**src/rtl/uart_tx_arbiter_if.sv**
```systemverilog
// Client/transmitter-side signal bundle for the shared UART TX arbiter.
// The slave modport is the arbiter's view; master is the clients plus the transmitter.
`timescale 1ns/1ps
interface uart_tx_arbiter_if #(
  parameter int NUM_REQ = 4,
  parameter int ID_W    = 2
);
  logic [NUM_REQ-1:0]   Req;
  logic [8*NUM_REQ-1:0] Req_Data;
  logic [NUM_REQ-1:0]   Ack;
  logic [ID_W-1:0]      Grant_Id;
  logic                 Busy;
  logic                 TX_En_Sig;
  logic [7:0]           TX_Data;
  logic                 TX_Done_Sig;

  modport master (
    output Req, Req_Data, TX_Done_Sig,
    input  Ack, Grant_Id, Busy, TX_En_Sig, TX_Data
  );

  modport slave (
    input  Req, Req_Data, TX_Done_Sig,
    output Ack, Grant_Id, Busy, TX_En_Sig, TX_Data
  );
endinterface

```
**src/rtl/uart_tx_arbiter.sv**
```systemverilog
// Round-robin arbiter sharing one UART transmitter among NUM_REQ byte clients.
// One byte per grant; the served client is acked after the transmitter's done pulse.
`timescale 1ns/1ps
module uart_tx_arbiter #(
  parameter int NUM_REQ = 4,
  parameter int ID_W    = 2,
  parameter int GAP_CYC = 2
) (
  input logic              CLK,
  input logic              Rstn,
  uart_tx_arbiter_if.slave arb_if
);

  typedef enum logic [2:0] {
    S_IDLE,
    S_GRANT,
    S_SEND,
    S_ACK,
    S_GAP
  } state_t;

  state_t             state_q, state_d;
  logic [ID_W-1:0]    ptr_q, ptr_d;
  logic [7:0]         gap_q, gap_d;
  logic [NUM_REQ-1:0] ack_q, ack_d;
  logic [ID_W-1:0]    grant_q, grant_d;
  logic               busy_q, busy_d;
  logic               en_q, en_d;
  logic [7:0]         data_q, data_d;

  logic [7:0]         req_byte [NUM_REQ];
  logic               win_found;
  logic [ID_W-1:0]    win_idx;
  logic [ID_W:0]      cand_sum;
  logic [ID_W-1:0]    cand;

  generate
    for (genvar gi = 0; gi < NUM_REQ; gi++) begin : g_byte
      assign req_byte[gi] = arb_if.Req_Data[8*gi +: 8];
    end
  endgenerate

  // First requester at or above the pointer, wrapping modulo NUM_REQ.
  always_comb begin
    win_found = 1'b0;
    win_idx   = '0;
    cand_sum  = '0;
    cand      = '0;
    for (int i = 0; i < NUM_REQ; i++) begin
      cand_sum = {1'b0, ptr_q} + (ID_W+1)'(i);
      if (cand_sum >= (ID_W+1)'(NUM_REQ)) begin
        cand_sum = cand_sum - (ID_W+1)'(NUM_REQ);
      end
      cand = cand_sum[ID_W-1:0];
      if (!win_found && arb_if.Req[cand]) begin
        win_found = 1'b1;
        win_idx   = cand;
      end
    end
  end

  always_comb begin
    state_d = state_q;
    ptr_d   = ptr_q;
    gap_d   = gap_q;
    ack_d   = '0;
    grant_d = grant_q;
    busy_d  = busy_q;
    en_d    = en_q;
    data_d  = data_q;
    case (state_q)
      S_IDLE: begin
        if (win_found) begin
          grant_d = win_idx;
          data_d  = req_byte[win_idx];
          busy_d  = 1'b1;
          state_d = S_GRANT;
        end
      end
      S_GRANT: begin
        en_d    = 1'b1;
        state_d = S_SEND;
      end
      S_SEND: begin
        // Enable stays high through the done cycle so the transmitter can re-arm.
        if (arb_if.TX_Done_Sig) begin
          en_d    = 1'b0;
          ack_d   = NUM_REQ'(1) << grant_q;
          ptr_d   = (grant_q == ID_W'(NUM_REQ-1)) ? '0 : grant_q + 1'b1;
          state_d = S_ACK;
        end
      end
      S_ACK: begin
        gap_d = 8'(GAP_CYC);
        if (GAP_CYC == 0) begin
          busy_d  = 1'b0;
          state_d = S_IDLE;
        end else begin
          state_d = S_GAP;
        end
      end
      S_GAP: begin
        if (gap_q <= 8'd1) begin
          gap_d   = 8'd0;
          busy_d  = 1'b0;
          state_d = S_IDLE;
        end else begin
          gap_d = gap_q - 8'd1;
        end
      end
      default: begin
        state_d = S_IDLE;
      end
    endcase
  end

  always_ff @(posedge CLK or negedge Rstn) begin
    if (!Rstn) begin
      state_q <= S_IDLE;
      ptr_q   <= '0;
      gap_q   <= 8'd0;
      ack_q   <= '0;
      grant_q <= '0;
      busy_q  <= 1'b0;
      en_q    <= 1'b0;
      data_q  <= 8'h00;
    end else begin
      state_q <= state_d;
      ptr_q   <= ptr_d;
      gap_q   <= gap_d;
      ack_q   <= ack_d;
      grant_q <= grant_d;
      busy_q  <= busy_d;
      en_q    <= en_d;
      data_q  <= data_d;
    end
  end

  assign arb_if.Ack       = ack_q;
  assign arb_if.Grant_Id  = grant_q;
  assign arb_if.Busy      = busy_q;
  assign arb_if.TX_En_Sig = en_q;
  assign arb_if.TX_Data   = data_q;

endmodule

```
**src/flat_wrapper.sv**
```systemverilog
// flat-port wrapper written by rule: the top's interface ports become plain ports
module uart_tx_arbiter_flat 
#(
  parameter int NUM_REQ = 4,
  parameter int ID_W    = 2,
  parameter int GAP_CYC = 2
)
  (CLK, Rstn, arb_if_Req, arb_if_Req_Data, arb_if_TX_Done_Sig, arb_if_Ack, arb_if_Grant_Id, arb_if_Busy, arb_if_TX_En_Sig, arb_if_TX_Data);
  uart_tx_arbiter_if #(.NUM_REQ(NUM_REQ), .ID_W(ID_W)) arb_if_i ();
  input logic CLK;
  input logic Rstn;
  input wire logic [$bits(arb_if_i.Req)-1:0] arb_if_Req;
  input wire logic [$bits(arb_if_i.Req_Data)-1:0] arb_if_Req_Data;
  input wire logic [$bits(arb_if_i.TX_Done_Sig)-1:0] arb_if_TX_Done_Sig;
  output wire logic [$bits(arb_if_i.Ack)-1:0] arb_if_Ack;
  output wire logic [$bits(arb_if_i.Grant_Id)-1:0] arb_if_Grant_Id;
  output wire logic [$bits(arb_if_i.Busy)-1:0] arb_if_Busy;
  output wire logic [$bits(arb_if_i.TX_En_Sig)-1:0] arb_if_TX_En_Sig;
  output wire logic [$bits(arb_if_i.TX_Data)-1:0] arb_if_TX_Data;
  assign arb_if_i.Req = arb_if_Req;
  assign arb_if_i.Req_Data = arb_if_Req_Data;
  assign arb_if_i.TX_Done_Sig = arb_if_TX_Done_Sig;
  assign arb_if_Ack = arb_if_i.Ack;
  assign arb_if_Grant_Id = arb_if_i.Grant_Id;
  assign arb_if_Busy = arb_if_i.Busy;
  assign arb_if_TX_En_Sig = arb_if_i.TX_En_Sig;
  assign arb_if_TX_Data = arb_if_i.TX_Data;
  uart_tx_arbiter #(.NUM_REQ(NUM_REQ), .ID_W(ID_W), .GAP_CYC(GAP_CYC)) u_core (.CLK(CLK), .Rstn(Rstn), .arb_if(arb_if_i));
endmodule
```
**config.mk**
```make
export PLATFORM = ihp-sg13g2
export DESIGN_NAME = uart_tx_arbiter_flat
export DESIGN_NICKNAME = d
export VERILOG_FILES = /design/src/rtl/uart_tx_arbiter_if.sv /design/src/rtl/uart_tx_arbiter.sv /design/src/flat_wrapper.sv
export SDC_FILE = /design/constraint.sdc
export NUM_CORES = 1
export LEC_CHECK = 0
export ABC_AREA = 1
export BUFFER_PORTS_ARGS = -buffer_cell sg13g2_buf_2
export CAP_MARGIN = 20
export CORE_MARGIN = 22
export CORE_UTILIZATION = 37
export CTS_BUF_LIST = sg13g2_buf_4 sg13g2_buf_8 sg13g2_buf_16
export DETAILED_ROUTE_END_ITERATION = 8
export PLACE_DENSITY = 0.62
export SYNTH_ARGS = -nofsm -noshare
export SYNTH_HDL_FRONTEND = slang
export SYNTH_SLANG_ARGS = --single-unit
```
**constraint.sdc**
```tcl
create_clock -name CLK -period 1.2 [get_ports CLK]
set_input_delay 0.24 -clock CLK [delete_from_list [all_inputs] [get_ports CLK]]
set_output_delay 0.24 -clock CLK [all_outputs]
set_load 0.005 [all_outputs]
```
Word level (Yosys, flattened, before mapping)
Index checks and enable logic that the tools add are counted.
- flip-flop bits (word level): 29
- latch bits: 0
- memory bits (writable): 0
- bits in read-only memories: 0
- input port bits: 39
- logic and storage cells: 89
- memories: 0
- add/subtract/negate cells: 9
- multipliers: 0
- divide/modulo/power cells: 0
- order comparisons: 10
- equal/unequal tests: 8
- shift-type cells: 1
- muxes and demuxes: 37
- bitwise logic cells: 1
- reductions and logical operators: 15
- operators by type and width (kind ; number):
    2-to-1 mux 8 bit ; 3
    2-to-1 mux 2 bit ; 9
    binary-select mux 8 bit (select 2 bit) ; 1
    case mux 8 bit (2 select lines) ; 1
    case mux 3 bit (5 select lines) ; 1
    >= comparator 3 bit, second input constant ; 4
    < comparator 2 x 3 -> 1 bit, second input constant ; 4
    2-to-1 mux 1 bit ; 11
    2-to-1 mux 3 bit ; 3
    binary-select mux 1 bit (select 2 bit) ; 4
    less-or-equal comparator 8 x 1 -> 1 bit, second input constant ; 1
    2-to-1 mux 4 bit ; 2
    subtractor 2 x 1 -> 2 bit, second input constant ; 4
    subtractor 8 x 1 -> 8 bit, second input constant ; 1
    adder 2 x 2 -> 3 bit, second input constant ; 2
    equality test 3 x 2 -> 1 bit, second input constant ; 2
    AND reduction 2 bit ; 3
    AND reduction 3 bit ; 2
    nonzero test 2 bit ; 3
    != test 2 x 1 -> 1 bit, second input constant ; 2
    case mux 1 bit (2 select lines) ; 2
    << shifter 1 x 2 -> 4 bit, first input constant ; 1
    adder 2 x 1 -> 3 bit, second input constant ; 1
    equality test 3 x 1 -> 1 bit, second input constant ; 1
    other kinds (9) ; 13

Longest topological paths before layout
Gate-level depths: netlist of the first run.
- word-level depth: 18
- mapped depth: 17

Worst setup path before layout of the first run
Ideal clock, no wire load.
- path type: reg-to-reg
- start point: reg u_core.ptr_q[0]
- end point: reg u_core.data_q[1] (netlist: u_core.arb_if.TX_Data[1])
- library setup time: 117 ps
- arrival time: 1130 ps
- required time: 1083 ps
- setup slack: -47 ps
- stages on the path, launching flop included: 15
- cell sequence: dfrbpq_1 buf_16 xnor2_1 nor2_1 nor2_2 nand2_1 nand3_1 buf_4 nand2_2 buf_8 nand2_2 nand3_1 nand2_1 nand2_1 nand2_1
- word-level cells in the longest chain between the ends: 18
- elaborated cells between the ends (all ways): 42
- RTL lines (item ; RTL line ; source):
    from (decl) ; uart_tx_arbiter.sv:23 ; logic [ID_W-1:0] ptr_q, ptr_d;
    from (signal assigned) ; uart_tx_arbiter.sv:129 ; ptr_q <= ptr_d;
    parallel branches: the longest is 18 deep, another holds adder 2 x 1 -> 3 bit ; n/a ;
    to (signal assigned) ; uart_tx_arbiter.sv:135 ; data_q <= data_d;
    to (decl) ; uart_tx_arbiter.sv:29 ; logic [7:0] data_q, data_d;
Parallel ways; which one is timed is not known. The select of a mux whose other input is x is not followed.
A chain may end at the register's enable or synchronous reset.

Worst setup path after layout of the first run
Same ends and word-level chain as after synthesis.

==> PnR_summary.wiki, run 1 <==
{| class="wikitable"
! Metric !! Value
|-
| Wire length on Metal4 || 85 microns
|-
| Distinct cells, synth || 29
|-
| Post-synthesis register bit count || 29
|-
| Share of final-layout standard cells stronger than drive strength 1 || 30.5%
|-
| Top cell by count, worst path || nand2_1
|-
| Sequential fraction of design power || 39.0%
|-
| Highest attainable clock frequency || 0.737 GHz
|-
| Internal power of the cells || 0.00350 W
|-
| Worst setup EP type || flip-flop
|-
| Maximum clock insertion buffer count || 2
|-
| Max cap viols || 0
|-
| Worst-skew pair later-pin latency || 0.22 ns
|-
| Wire length after detailed routing || 6760 microns
|-
| Final Slew Violations || 0
|-
| Number of standard-cell rows in the floorplan || 24
|-
| Via count of the first global-routing pass || 1943
|-
| Min setup slack post-route || -0.157 ns
|-
| Finished Cell Area || 0.00432 sq mm
|-
| Mean cell area of the mapped netlist || 13.0 sq um
|-
| Setup clock skew after layout || 0.00778 ns
|-
| Total number of H-tree levels || 3
|-
| Vertical extent of the die || 139 microns
|-
| Slowest stage cell, crit path || dfrbpq_2
|-
| Average wire per standard cell || 18.7 microns
|-
| Clock network fraction of total power || 9.9%
|-
| Detail Route Antenna Nets || 0
|-
| Largest net degree at the start of global routing || 9
|-
| Root cell of the clock tree || buf_4
|-
| Number of search-and-repair iterations in the first detailed-routing pass || 4
|-
| Classification of the worst-slack hold path || primary input to flip-flop
|-
| Number of buffers created by CTS || 9
|-
| Final RePlAce weighted congestion || 0.540
|-
| Setup repair after global routing missed its margin || yes
|-
| Vias per cell || 4.97
|-
| Capture point of the critical path || u_core.arb_if.TX_Data[1]
|-
| Net count reported at finish || 395
|-
| Count of endpoints failing hold in the final timing report || 0
|-
| Arrival time worst endpoint || 1.46 ns
|-
| RR Endpoint || u_core.arb_if.TX_Data[1]
|-
| CP max FO || 8
|-
| Clock input transition at the sequential cells of the worst setup and hold paths || 0.04 ns
|-
| Series of cell instances along the critical path || xnor2_1, nand2_2, nand2_2, buf_1, nor3_1, nand3b_1, buf_1, buf_2, nand3_1, nand2_1, nand2_1, nand2_1
|-
| Antenna Cells || 0
|-
| Least-Margin Pin Slew || 0.236 ns
|-
| CTS tree || built
|-
| Total grt overflow || 0
|-
| Number of antenna violations at the first check in global routing || 0
|-
| Tapcell count || 0
|-
| Cell types occupying the most area after synthesis || dfrbpq_1 (43%), nand2_1 (12%), inv_1 (7.4%)
|-
| Highest Signal Layer || Metal5
|-
| Crit path depth || 12
|-
| Initial Utilization || 38.7%
|-
| Number of DRC markers in iteration 0 || 61
|-
| Layout overhead on the synthesized area || 30.1%
|-
| Crit path from || u_core.ptr_q[0]
|-
| Reg2Reg Launch Point || u_core.ptr_q[0]
|-
| FF-to-FF path depth || 12
|-
| Post-synth net total || 295
|-
| Part of the Yosys area used for sequential elements || 42.7%
|-
| # clock sinks || 29
|-
| Final count of negative-setup-slack endpoints || 9
|-
| Placeable core area || 0.00858 sq mm
|-
| Worst path bufs/invs || 3
|-
| Switch Pwr || 0.00185 W
|-
| Worst rel slew slack || 90.6%
|-
| Utilization after layout || 50.4%
|-
| Share of the clock period used by the worst path after layout || 113%
|-
| Flop2flop setup slack || -0.16 ns
|-
| Most used standard cells in the synthesized netlist || nand2_1 (54), inv_1 (45), dfrbpq_1 (29)
|-
| Leading area contributor after synthesis || dfrbpq_1
|-
| Top cell family by delay on the critical path || simple AND/OR/NAND/NOR gates
|-
| Main flop type after synthesis || dfrbpq_1
|-
| Slowest stage delay, CP || 0.27 ns
|-
| Area after detailed placement || 0.00397 sq mm
|-
| Metal2 Routed Length || 3580 microns
|-
| Number of top-level pins || 55
|-
| Post-detailed-route DRC marker count || 0
|-
| Post-synth design cell area || 0.00332 sq mm
|-
| Most frequent cell after synthesis || nand2_1
|-
| # port buffers || 54
|-
| Largest vdd supply drop || 0.0121 V
|-
| First-pass GRT wire length || 11300 microns
|-
| Status || finished, violations left
|-
| Count of vias placed by the detailed router || 1793
|-
| Switch share || 34.5%
|-
| Setup crit start kind || flip-flop
|-
| Min Clock Period, post-route || 1.36 ns
|-
| Horizontal die dimension || 139 microns
|-
| Proportion of netlist area held by the largest area contributor || 42.7%
|-
| Cells after synthesis || 256
|-
| Pins over their fanout limit || 0
|-
| Die Footprint || 0.0193 sq mm
|-
| Violated checks || negative setup slack
|-
| Metal3 WL post-DR || 3090 microns
|-
| GRT Overall Usage || 5.14%
|-
| Post-DP HPWL || 5500 microns
|-
| CP required || 1.30 ns
|-
| Number of warnings reported in the yosys synthesis log || 1
|-
| Static leakage || 279 nW
|-
| P per Cell Area || 1240 mW/mm^2
|-
| Share of power burned in combinational logic || 51.1%
|-
| Setup CP Type || flip-flop to flip-flop
|}
[tightest hold or removal path, stage by stage]
cell    delay [ns]
buf_2         0.07
nor2_1        0.06
nor4_1        0.05
[power by group through the flow]
stage                     combinational, W  sequential [W]  clock, W
after floorplan                    0.00167         0.00204         0
after global placement             0.00231         0.00210         0
after detailed placement           0.00236         0.00210         0
after CTS                          0.00273         0.00209  0.000548
after global routing               0.00312         0.00212  0.000594
final                              0.00274         0.00209  0.000529
[kinds of logic after synthesis]
kind of cell | Yosys count | share of synthesized area [%]
compound gates | 29 | 8.30
xor+xnor | 4 | 1.75
buf+inv | 54 | 11.9
flops | 29 | 42.7
mux | 1 | 0.546
simple gates | 139 | 34.8
[how the worst min path moves through the flow]
| stage | slack (ns) | start | depth (start not counted) | end |
|---|---|---|---|---|
| finish | 0.23 | arb_if_TX_Done_Sig | 3 | u_core.state_q[0] |
| global route | 0.24 | arb_if_TX_Done_Sig | 3 | u_core.state_q[0] |
| CTS | 0.22 | arb_if_TX_Done_Sig | 3 | u_core.state_q[0] |
| detailed placement | 0.28 | u_core.gap_q[7] | 2 | u_core.gap_q[7] |
| global placement | 0.27 | u_core.gap_q[7] | 2 | u_core.gap_q[7] |
| floorplan | 0.25 | u_core.gap_q[7] | 2 | u_core.gap_q[7] |
[stage by stage]
stage          power (W)  setup slack [ns]  cells  hold slack [ns]  setup TNS (ns)
3_3_place_gp     0.00442            -0.177    337            0.275           -1.46
6_report         0.00535            -0.157    361            0.231           -1.10
4_1_cts          0.00536            -0.129    360            0.222          -0.905
5_1_grt          0.00583            -0.314    361            0.239           -2.66
3_5_place_dp     0.00446            -0.186    337            0.278           -1.66
2_1_floorplan    0.00370           -0.0254    256            0.254          -0.158
[flip-flops by register name (all words and copies together), names as in the netlist]
| register | cells |
|---|---|
| u_core.arb_if.Ack | 4 |
| u_core.arb_if.TX_Data | 8 |
| u_core.ptr_q | 2 |
| u_core.arb_if.TX_En_Sig | 1 |
| u_core.gap_q | 8 |
| u_core.arb_if.Grant_Id | 2 |
| u_core.arb_if.Busy | 1 |
| u_core.state_q | 3 |
[timing repair]
item | CTS | global route
setup buffers | 7 | 1
cloned | 0 | 0
pin swaps | 14 | 10
hold buffers | 0 | 0
resized for setup | 19 | 9
endpoints found under the setup margin | 10 | 13
[area by class of cell]
class                   count  area (sq um)
fillers                   567          4250
multi-input cells         173          1560
flip-flops and latches     29          1420
repair buffers             95           885
inverters                  48           288
clock buffers               9           131
clock inverters             7          38.1
[cells in the final DEF, fill, tap and decap left out, drive strengths merged]
cell type,instances
nand3b,1
a221oi,1
mux2,1
xor2,2
nand2b,10
nand3,26
xnor2,2
nor3,6
a21o,2
inv,55
nor2,28
nor4,3
buf,104
nand4,1
a21oi,6
nor2b,1
nand2,63
dfrbpq,29
o21ai,20
[metal layers]
| layer | GRT usage, % | up-vias |
|---|---|---|
| Metal1 | - | 1030 |
| Metal2 | 13.0 | 745 |
| Metal3 | 8.16 | 16 |
| Metal4 | 0 | 2 |
| Metal5 | 0 | - |
No activity file was read; power rests on OpenSTA's default activity.
==> run 2, diff against run 1 <==
--- a/config.mk
+++ b/config.mk
@@ -8,11 +8,13 @@
 export ABC_AREA = 1
 export BUFFER_PORTS_ARGS = -buffer_cell sg13g2_buf_2
 export CAP_MARGIN = 20
+export CELL_PAD_IN_SITES_DETAIL_PLACEMENT = 0
+export CELL_PAD_IN_SITES_GLOBAL_PLACEMENT = 1
 export CORE_MARGIN = 22
-export CORE_UTILIZATION = 37
+export CORE_UTILIZATION = 36
 export CTS_BUF_LIST = sg13g2_buf_4 sg13g2_buf_8 sg13g2_buf_16
 export DETAILED_ROUTE_END_ITERATION = 8
-export PLACE_DENSITY = 0.62
+export PLACE_DENSITY = 0.77
 export SYNTH_ARGS = -nofsm -noshare
 export SYNTH_HDL_FRONTEND = slang
 export SYNTH_SLANG_ARGS = --single-unit
==> PnR_summary.wiki, run 2 (same netlist as run 1, synthesis figures left out) <==
{| class="wikitable"
! Metric !! Value
|-
| Clock input transition at the sequential cells of the worst setup and hold paths || 0.04 ns (about the same)
|-
| Number of standard-cell rows in the floorplan || 25 (+4.2%)
|-
| Placeable core area || 0.00907 sq mm (+5.8%)
|-
| Vertical extent of the die || 140 microns (+0.94%)
|-
| Wire length after detailed routing || 6750 microns (-0.15%)
|-
| Share of the clock period used by the worst path after layout || 112% (-0.86 points)
|-
| Series of cell instances along the critical path || xnor2_1, buf_1, nor2_2, nor2_2, nand2_2, nand3_1, nand2_2, buf_8, nand2b_1, nand3_1, nand2_1, nand2_1, nand2_1
|-
| Max cap viols || 0 (unchanged)
|-
| Via count of the first global-routing pass || 1878 (-3.3%)
|-
| Initial Utilization || 36.6% (-2.1 points)
|-
| Pins over their fanout limit || 0 (unchanged)
|-
| Slowest stage delay, CP || 0.27 ns (about the same)
|-
| Antenna Cells || 0 (unchanged)
|-
| Number of buffers created by CTS || 9 (unchanged)
|-
| Worst setup EP type || flip-flop
|-
| P per Cell Area || 1210 mW/mm^2 (-2.6%)
|-
| Largest net degree at the start of global routing || 9 (unchanged)
|-
| Static leakage || 314 nW (+12%)
|-
| Flop2flop setup slack || -0.15 ns (about the same)
|-
| Final RePlAce weighted congestion || 0.517 (-4.4%)
|-
| Number of top-level pins || 55 (unchanged)
|-
| CP required || 1.30 ns (about the same)
|-
| Leading cell type in the layout, fill and taps excluded || buf_2
|-
| Min Clock Period, post-route || 1.35 ns (-0.0104 ns)
|-
| Setup clock skew after layout || 0.00313 ns (-0.00465 ns)
|-
| CTS tree || built
|-
| Setup CP Type || flip-flop to flip-flop
|-
| # port buffers || 54 (unchanged)
|-
| Largest vdd supply drop || 0.0246 V (+100%)
|-
| Final count of negative-setup-slack endpoints || 10 (+1)
|-
| Classification of the worst-slack hold path || primary input to flip-flop
|-
| Number of antenna violations at the first check in global routing || 0 (unchanged)
|-
| # clock sinks || 29 (unchanged)
|-
| Least-Margin Pin Slew || 0.231 ns (-0.00533 ns)
|-
| Tapcell count || 0 (unchanged)
|-
| Commonest cells after routing, fill and taps aside || buf_2 (61), inv_1 (49), nand2_1 (45)
|-
| Slowest stage cell, crit path || dfrbpq_2
|-
| Average wire per standard cell || 18.7 microns (-0.15%)
|-
| Worst rel slew slack || 90.8% (+0.21 points)
|-
| Post-DP HPWL || 5460 microns (-0.62%)
|-
| Arrival time worst endpoint || 1.45 ns (about the same)
|-
| Min setup slack post-route || -0.146 ns (+0.0104 ns)
|-
| Metal2 Routed Length || 3700 microns (+3.3%)
|-
| Count of endpoints failing hold in the final timing report || 0 (unchanged)
|-
| Worst-skew pair later-pin latency || 0.22 ns (about the same)
|-
| Count of vias placed by the detailed router || 1809 (+0.89%)
|-
| Total number of H-tree levels || 3 (unchanged)
|-
| Layout overhead on the synthesized area || 29.4%
|-
| Setup crit start kind || flip-flop
|-
| Post-detailed-route DRC marker count || 0 (unchanged)
|-
| Detail Route Antenna Nets || 0 (unchanged)
|-
| First-pass GRT wire length || 10700 microns (-4.7%)
|-
| Violated checks || negative setup slack
|-
| Maximum clock insertion buffer count || 2 (unchanged)
|-
| Total power || 0.00518 W (-3.1%)
|-
| Net count reported at finish || 395 (unchanged)
|-
| Vias per cell || 5.01 (+0.89%)
|-
| Utilization after layout || 47.4% (-3.0 points)
|-
| Share of final-layout standard cells stronger than drive strength 1 || 30.5% (unchanged)
|-
| Root cell of the clock tree || buf_4
|-
| Die Footprint || 0.0196 sq mm (+1.9%)
|-
| Setup repair after global routing missed its margin || yes
|-
| Metal3 WL post-DR || 2960 microns (-4.1%)
|-
| GRT Overall Usage || 4.98% (-0.16 points)
|-
| Horizontal die dimension || 140 microns (+0.94%)
|-
| Status || finished, violations left
|-
| CTS Hold Buffers Added || 0 (unchanged)
|-
| Final Slew Violations || 0 (unchanged)
|-
| Number of DRC markers in iteration 0 || 80 (+31%)
|-
| CP max FO || 8 (unchanged)
|-
| Highest attainable clock frequency || 0.743 GHz (+0.77%)
|-
| Wire length on Metal4 || 90 microns (+5.9%)
|-
| Top cell by count, worst path || nand2_1
|-
| Number of search-and-repair iterations in the first detailed-routing pass || 4 (unchanged)
|-
| Total grt overflow || 0 (unchanged)
|}
-- run 2: per-layer routing --
layer / GRT usage (%) / vias to the layer above / part of all wire, %
Metal4: 0 / 0 / 1.3
Metal5: 0 / - / 0
Metal2: 12.7 / 762 / 55
Metal3: 7.83 / 19 / 44
Metal1: - / 1028 / -
-- run 2: cell type report --
cell class	instances	area [sq um]
Inverter	48	287
Multi-Input combinational cell	173	1570
Timing Repair Buffer	95	847
Clock inverter	7	38.1
Clock buffer	9	131
Sequential cell	29	1420
Fill cell	590	4770
-- run 2: where the power goes --
part           switching (W)  internal, W
clock network       0.000251     0.000291
logic                0.00140      0.00117
registers           0.000189      0.00188
total                0.00184      0.00335
-- run 2: final timing paths --
| check | cells past startpoint | end | startpoint |
|---|---|---|---|
| setup / recovery | 13 | u_core.arb_if.TX_Data[1] | u_core.ptr_q[0] |
| hold / removal | 3 | u_core.state_q[0] | arb_if_TX_Done_Sig |
| setup reg to reg | 13 | u_core.arb_if.TX_Data[1] | u_core.ptr_q[0] |
| hold reg to reg | 2 | u_core.gap_q[7] | u_core.gap_q[7] |
| max in group asynchronous | 2 | u_core.arb_if.TX_Data[7] | Rstn |
| min in group asynchronous | 1 | u_core.state_q[0] | Rstn |
-- run 2: worst max-delay path, delay by kind of cell (launching register included) --
family	cells	cell delay, ns
xor+xnor	1	0.16
simple gates	10	0.57
flops	1	0.27
buf+inv	2	0.23
-- run 2: through the flow --
step | cells | TNS (ns) | setup slack (ns) | hold WS, ns | area, sq um
floorplan | 256 | -0.158 | -0.0254 | 0.254 | 3330
global placement | 339 | -1.44 | -0.179 | 0.277 | 3980
detailed placement | 339 | -1.50 | -0.176 | 0.281 | 3980
CTS | 357 | -1.18 | -0.153 | 0.225 | 4210
global route | 361 | -2.55 | -0.288 | 0.235 | 4300
finish | 361 | -1.17 | -0.146 | 0.250 | 4300
-- run 2: repair_timing --
item | CTS | global route
gates cloned | 0 | 0
setup endpoints to repair | 10 | 14
gates resized for setup | 12 | 14
pin swaps | 9 | 6
setup buffers | 3 | 4
==> run 3, diff against run 2 <==
--- a/config.mk
+++ b/config.mk
@@ -13,7 +13,9 @@
 export CORE_MARGIN = 22
 export CORE_UTILIZATION = 36
 export CTS_BUF_LIST = sg13g2_buf_4 sg13g2_buf_8 sg13g2_buf_16
+export CTS_CLUSTER_DIAMETER = 120
 export DETAILED_ROUTE_END_ITERATION = 8
+export GPL_TIMING_DRIVEN = 0
 export PLACE_DENSITY = 0.77
 export SYNTH_ARGS = -nofsm -noshare
 export SYNTH_HDL_FRONTEND = slang
==> PnR_summary.wiki, run 3 (same netlist as run 1, synthesis figures left out) <==
{| class="wikitable"
! Metric !! Value
|-
| Status || finished, violations left
|-
| Violated checks || negative setup slack
|-
| Static leakage || 320 nW (+2.0%)
|-
| Net count reported at finish || 377 (-4.6%)
|-
| Antenna Cells || 0 (unchanged)
|-
| Number of buffers created by CTS || 9 (unchanged)
|-
| GRT Overall Usage || 5.24% (+0.25 points)
|-
| Final count of negative-setup-slack endpoints || 9 (-1)
|-
| Sequential fraction of design power || 36.9% (-3.1 points)
|-
| Metal3 WL post-DR || 3020 microns (+2.1%)
|-
| Slowest stage cell, crit path || dfrbpq_2
|-
| Crit path depth || 14 (+1)
|-
| Initial Utilization || 36.6% (unchanged)
|-
| Setup crit start kind || flip-flop
|-
| Setup clock skew after layout || 0.00688 ns (+0.00374 ns)
|-
| Wire length on Metal4 || 56 microns (-38%)
|-
| Number of DRC markers in iteration 0 || 69 (-14%)
|-
| Top cell by count, worst path || nand2_2
|-
| Share of power burned in combinational logic || 53.5% (+4.0 points)
|-
| # clock sinks || 29 (unchanged)
|-
| Number of placed instances, taps included || 321 (-5.3%)
|-
| Die Footprint || 0.0196 sq mm (unchanged)
|-
| Total power || 0.00557 W (+7.5%)
|-
| First-pass GRT wire length || 11300 microns (+5.4%)
|-
| Launch instance of the worst min-delay path || arb_if_TX_Done_Sig
|-
| Layout overhead on the synthesized area || 29.3% (about the same)
|-
| Worst setup EP type || flip-flop
|-
| Clock input transition at the sequential cells of the worst setup and hold paths || 0.04 ns (about the same)
|-
| CTS tree || built
|-
| Flop2flop setup slack || -0.17 ns (-0.02 ns)
|-
| CP max FO || 8 (unchanged)
|-
| Vias per cell || 5.06 (+1.0%)
|-
| Switch share || 34.3% (-1.1 points)
|-
| Classification of the worst-slack hold path || primary input to flip-flop
|-
| Count of endpoints failing hold in the final timing report || 0 (unchanged)
|-
| Cell Count, Final, Fillers Out || 343 (-5.0%)
|-
| Number of top-level pins || 55 (unchanged)
|-
| Arrival time worst endpoint || 1.47 ns (+0.02 ns)
|-
| Final RePlAce weighted congestion || 0.526 (+1.8%)
|-
| Worst rel slew slack || 90.0% (-0.80 points)
|-
| Tapcell count || 0 (unchanged)
|-
| Root cell of the clock tree || buf_4
|-
| Maximum clock insertion buffer count || 2 (unchanged)
|-
| Count of fill cells added during filler insertion || 581 (-1.5%)
|-
| Smallest hold slack || 0.239 ns (-0.0106 ns)
|-
| Setup repair after global routing missed its margin || yes
|-
| Largest vdd supply drop || 0.0162 V (-34%)
|-
| Share of final-layout standard cells stronger than drive strength 1 || 30.6% (+0.14 points)
|-
| Multi-input gate area || 0.00156 sq mm (-1.0%)
|-
| Metal2 Routed Length || 3950 microns (+6.6%)
|-
| Number of search-and-repair iterations in the first detailed-routing pass || 4 (unchanged)
|-
| Least-Margin Pin Slew || 0.251 ns (+0.0202 ns)
|-
| Worst-skew pair later-pin latency || 0.22 ns (about the same)
|-
| Worst path bufs/invs || 4 (+2)
|-
| Area taken by flip-flops and latches || 0.00142 sq mm (unchanged)
|-
| FF-to-FF path depth || 14 (+1)
|-
| CTS Hold Buffers Added || 0 (unchanged)
|-
| # port buffers || 54 (unchanged)
|-
| Hold Path Stages || 3 (unchanged)
|-
| Post-detailed-route DRC marker count || 0 (unchanged)
|-
| Slowest stage delay, CP || 0.20 ns (-0.07 ns)
|-
| Pins over their fanout limit || 0 (unchanged)
|-
| Total number of H-tree levels || 3 (unchanged)
|-
| Count of vias placed by the detailed router || 1736 (-4.0%)
|-
| Internal power of the cells || 0.00366 W (+9.4%)
|-
| P per Cell Area || 1300 mW/mm^2 (+7.6%)
|-
| Min Clock Period, post-route || 1.37 ns (+0.0210 ns)
|-
| Leading cell type in the layout, fill and taps excluded || buf_2
|-
| CP required || 1.31 ns (about the same)
|-
| Horizontal die dimension || 140 microns (unchanged)
|-
| Max cap viols || 0 (unchanged)
|-
| RR Endpoint || u_core.arb_if.TX_Data[7]
|-
| Switch Pwr || 0.00191 W (+4.1%)
|-
| Setup CP Type || flip-flop to flip-flop
|-
| Hold EP || u_core.state_q[0]
|-
| Min setup slack post-route || -0.167 ns (-0.0210 ns)
|-
| Average wire per standard cell || 20.5 microns (+9.5%)
|-
| Detail Route Antenna Nets || 0 (unchanged)
|-
| Number of antenna violations at the first check in global routing || 0 (unchanged)
|-
| Post-DP HPWL || 5580 microns (+2.1%)
|-
| Number of standard-cell rows in the floorplan || 25 (unchanged)
|-
| Placeable core area || 0.00907 sq mm (unchanged)
|-
| Final Slew Violations || 0 (unchanged)
|-
| Reg2Reg Launch Point || u_core.ptr_q[0]
|-
| Series of cell instances along the critical path || buf_16, xnor2_1, nand2_2, nand2_2, o21ai_1, buf_2, nand2_2, buf_8, buf_16, nand2_2, nand3_1, nand2_1, nand2_1, nand2_1
|-
| Vertical extent of the die || 140 microns (unchanged)
|-
| Commonest cells after routing, fill and taps aside || buf_2 (56), inv_1 (51), nand2_1 (47)
|-
| Via count of the first global-routing pass || 1877 (-0.053%)
|-
| Clock network fraction of total power || 9.6% (-0.9 points)
|-
| Share of the clock period used by the worst path after layout || 114% (+1.8 points)
|-
| Highest attainable clock frequency || 0.731 GHz (-1.5%)
|-
| Top cell family by delay on the critical path || simple AND/OR/NAND/NOR gates
|-
| Largest net degree at the start of global routing || 9 (unchanged)
|-
| Wire length after detailed routing || 7020 microns (+4.1%)
|-
| Total grt overflow || 0 (unchanged)
|}
-- run 3: cell count changes in the layout (fill, tap and decap cells not counted), sizes merged --
cell  change
buf      -18
-- run 3: tightest hold or removal path: cells and delay by family --
family | cells | cell delay, ns
buffers and inverters | 1 | 0.07
AND/OR/NAND/NOR | 2 | 0.12
-- run 3: what timing repair did --
item                                    4_1_cts  5_1_grt
setup buffers                                 8        0
endpoints found under the setup margin       12       11
resized for setup                            30        4
cloned                                        0        0
pin swaps                                    12        2
-- run 3: through the flow --
step           worst slack, ns  instance area [sq um]  utilization, %  TNS, ns
3_3_place_gp            -0.345                   3820            42.1    -2.93
4_1_cts                 -0.167                   4280            47.2    -1.28
5_1_grt                 -0.305                   4300            47.4    -2.45
3_5_place_dp            -0.698                   3900            42.9    -6.52
2_1_floorplan          -0.0254                   3330               -   -0.158
6_report                -0.167                   4300            47.4    -1.17
-- run 3: power by group through the flow --
stage	logic, W	registers [W]	clock network [W]
4_1_cts	0.00300	0.00206	0.000560
5_1_grt	0.00334	0.00208	0.000608
2_1_floorplan	0.00167	0.00204	0
3_5_place_dp	0.00234	0.00207	0
6_report	0.00298	0.00205	0.000537
3_3_place_gp	0.00225	0.00206	0
-- run 3: area by class of cell --
cell class              count  share of cell area [%]
multi-input cells         173                    36.3
flip-flops and latches     29                    33.1
repair buffers             73                    18.4
inverters                  48                    6.84
clock buffers               9                    3.04
plain buffers               4                    1.48
clock inverters             7                   0.886
-- run 3: worst max path at each step --
stage | start | endpoint | slack (ns)
after floorplan | u_core.ptr_q[0] | u_core.arb_if.TX_Data[1] | -0.03
after CTS | u_core.ptr_q[0] | u_core.arb_if.TX_Data[3] | -0.17
final | u_core.ptr_q[0] | u_core.arb_if.TX_Data[7] | -0.17
after global routing | u_core.ptr_q[0] | u_core.arb_if.TX_Data[3] | -0.30
after detailed placement | u_core.ptr_q[0] | u_core.arb_if.TX_Data[0] | -0.70
after global placement | arb_if_Req[2] | u_core.arb_if.TX_Data[0] | -0.35
-- run 3: routing by layer --
metal | share of wire [%] | track usage [%] | vias to the layer above
Metal1 | - | - | 997
Metal2 | 56 | 13.9 | 724
Metal3 | 43 | 7.85 | 15
Metal4 | 0.80 | 0 | 0
Metal5 | 0 | 0 | -
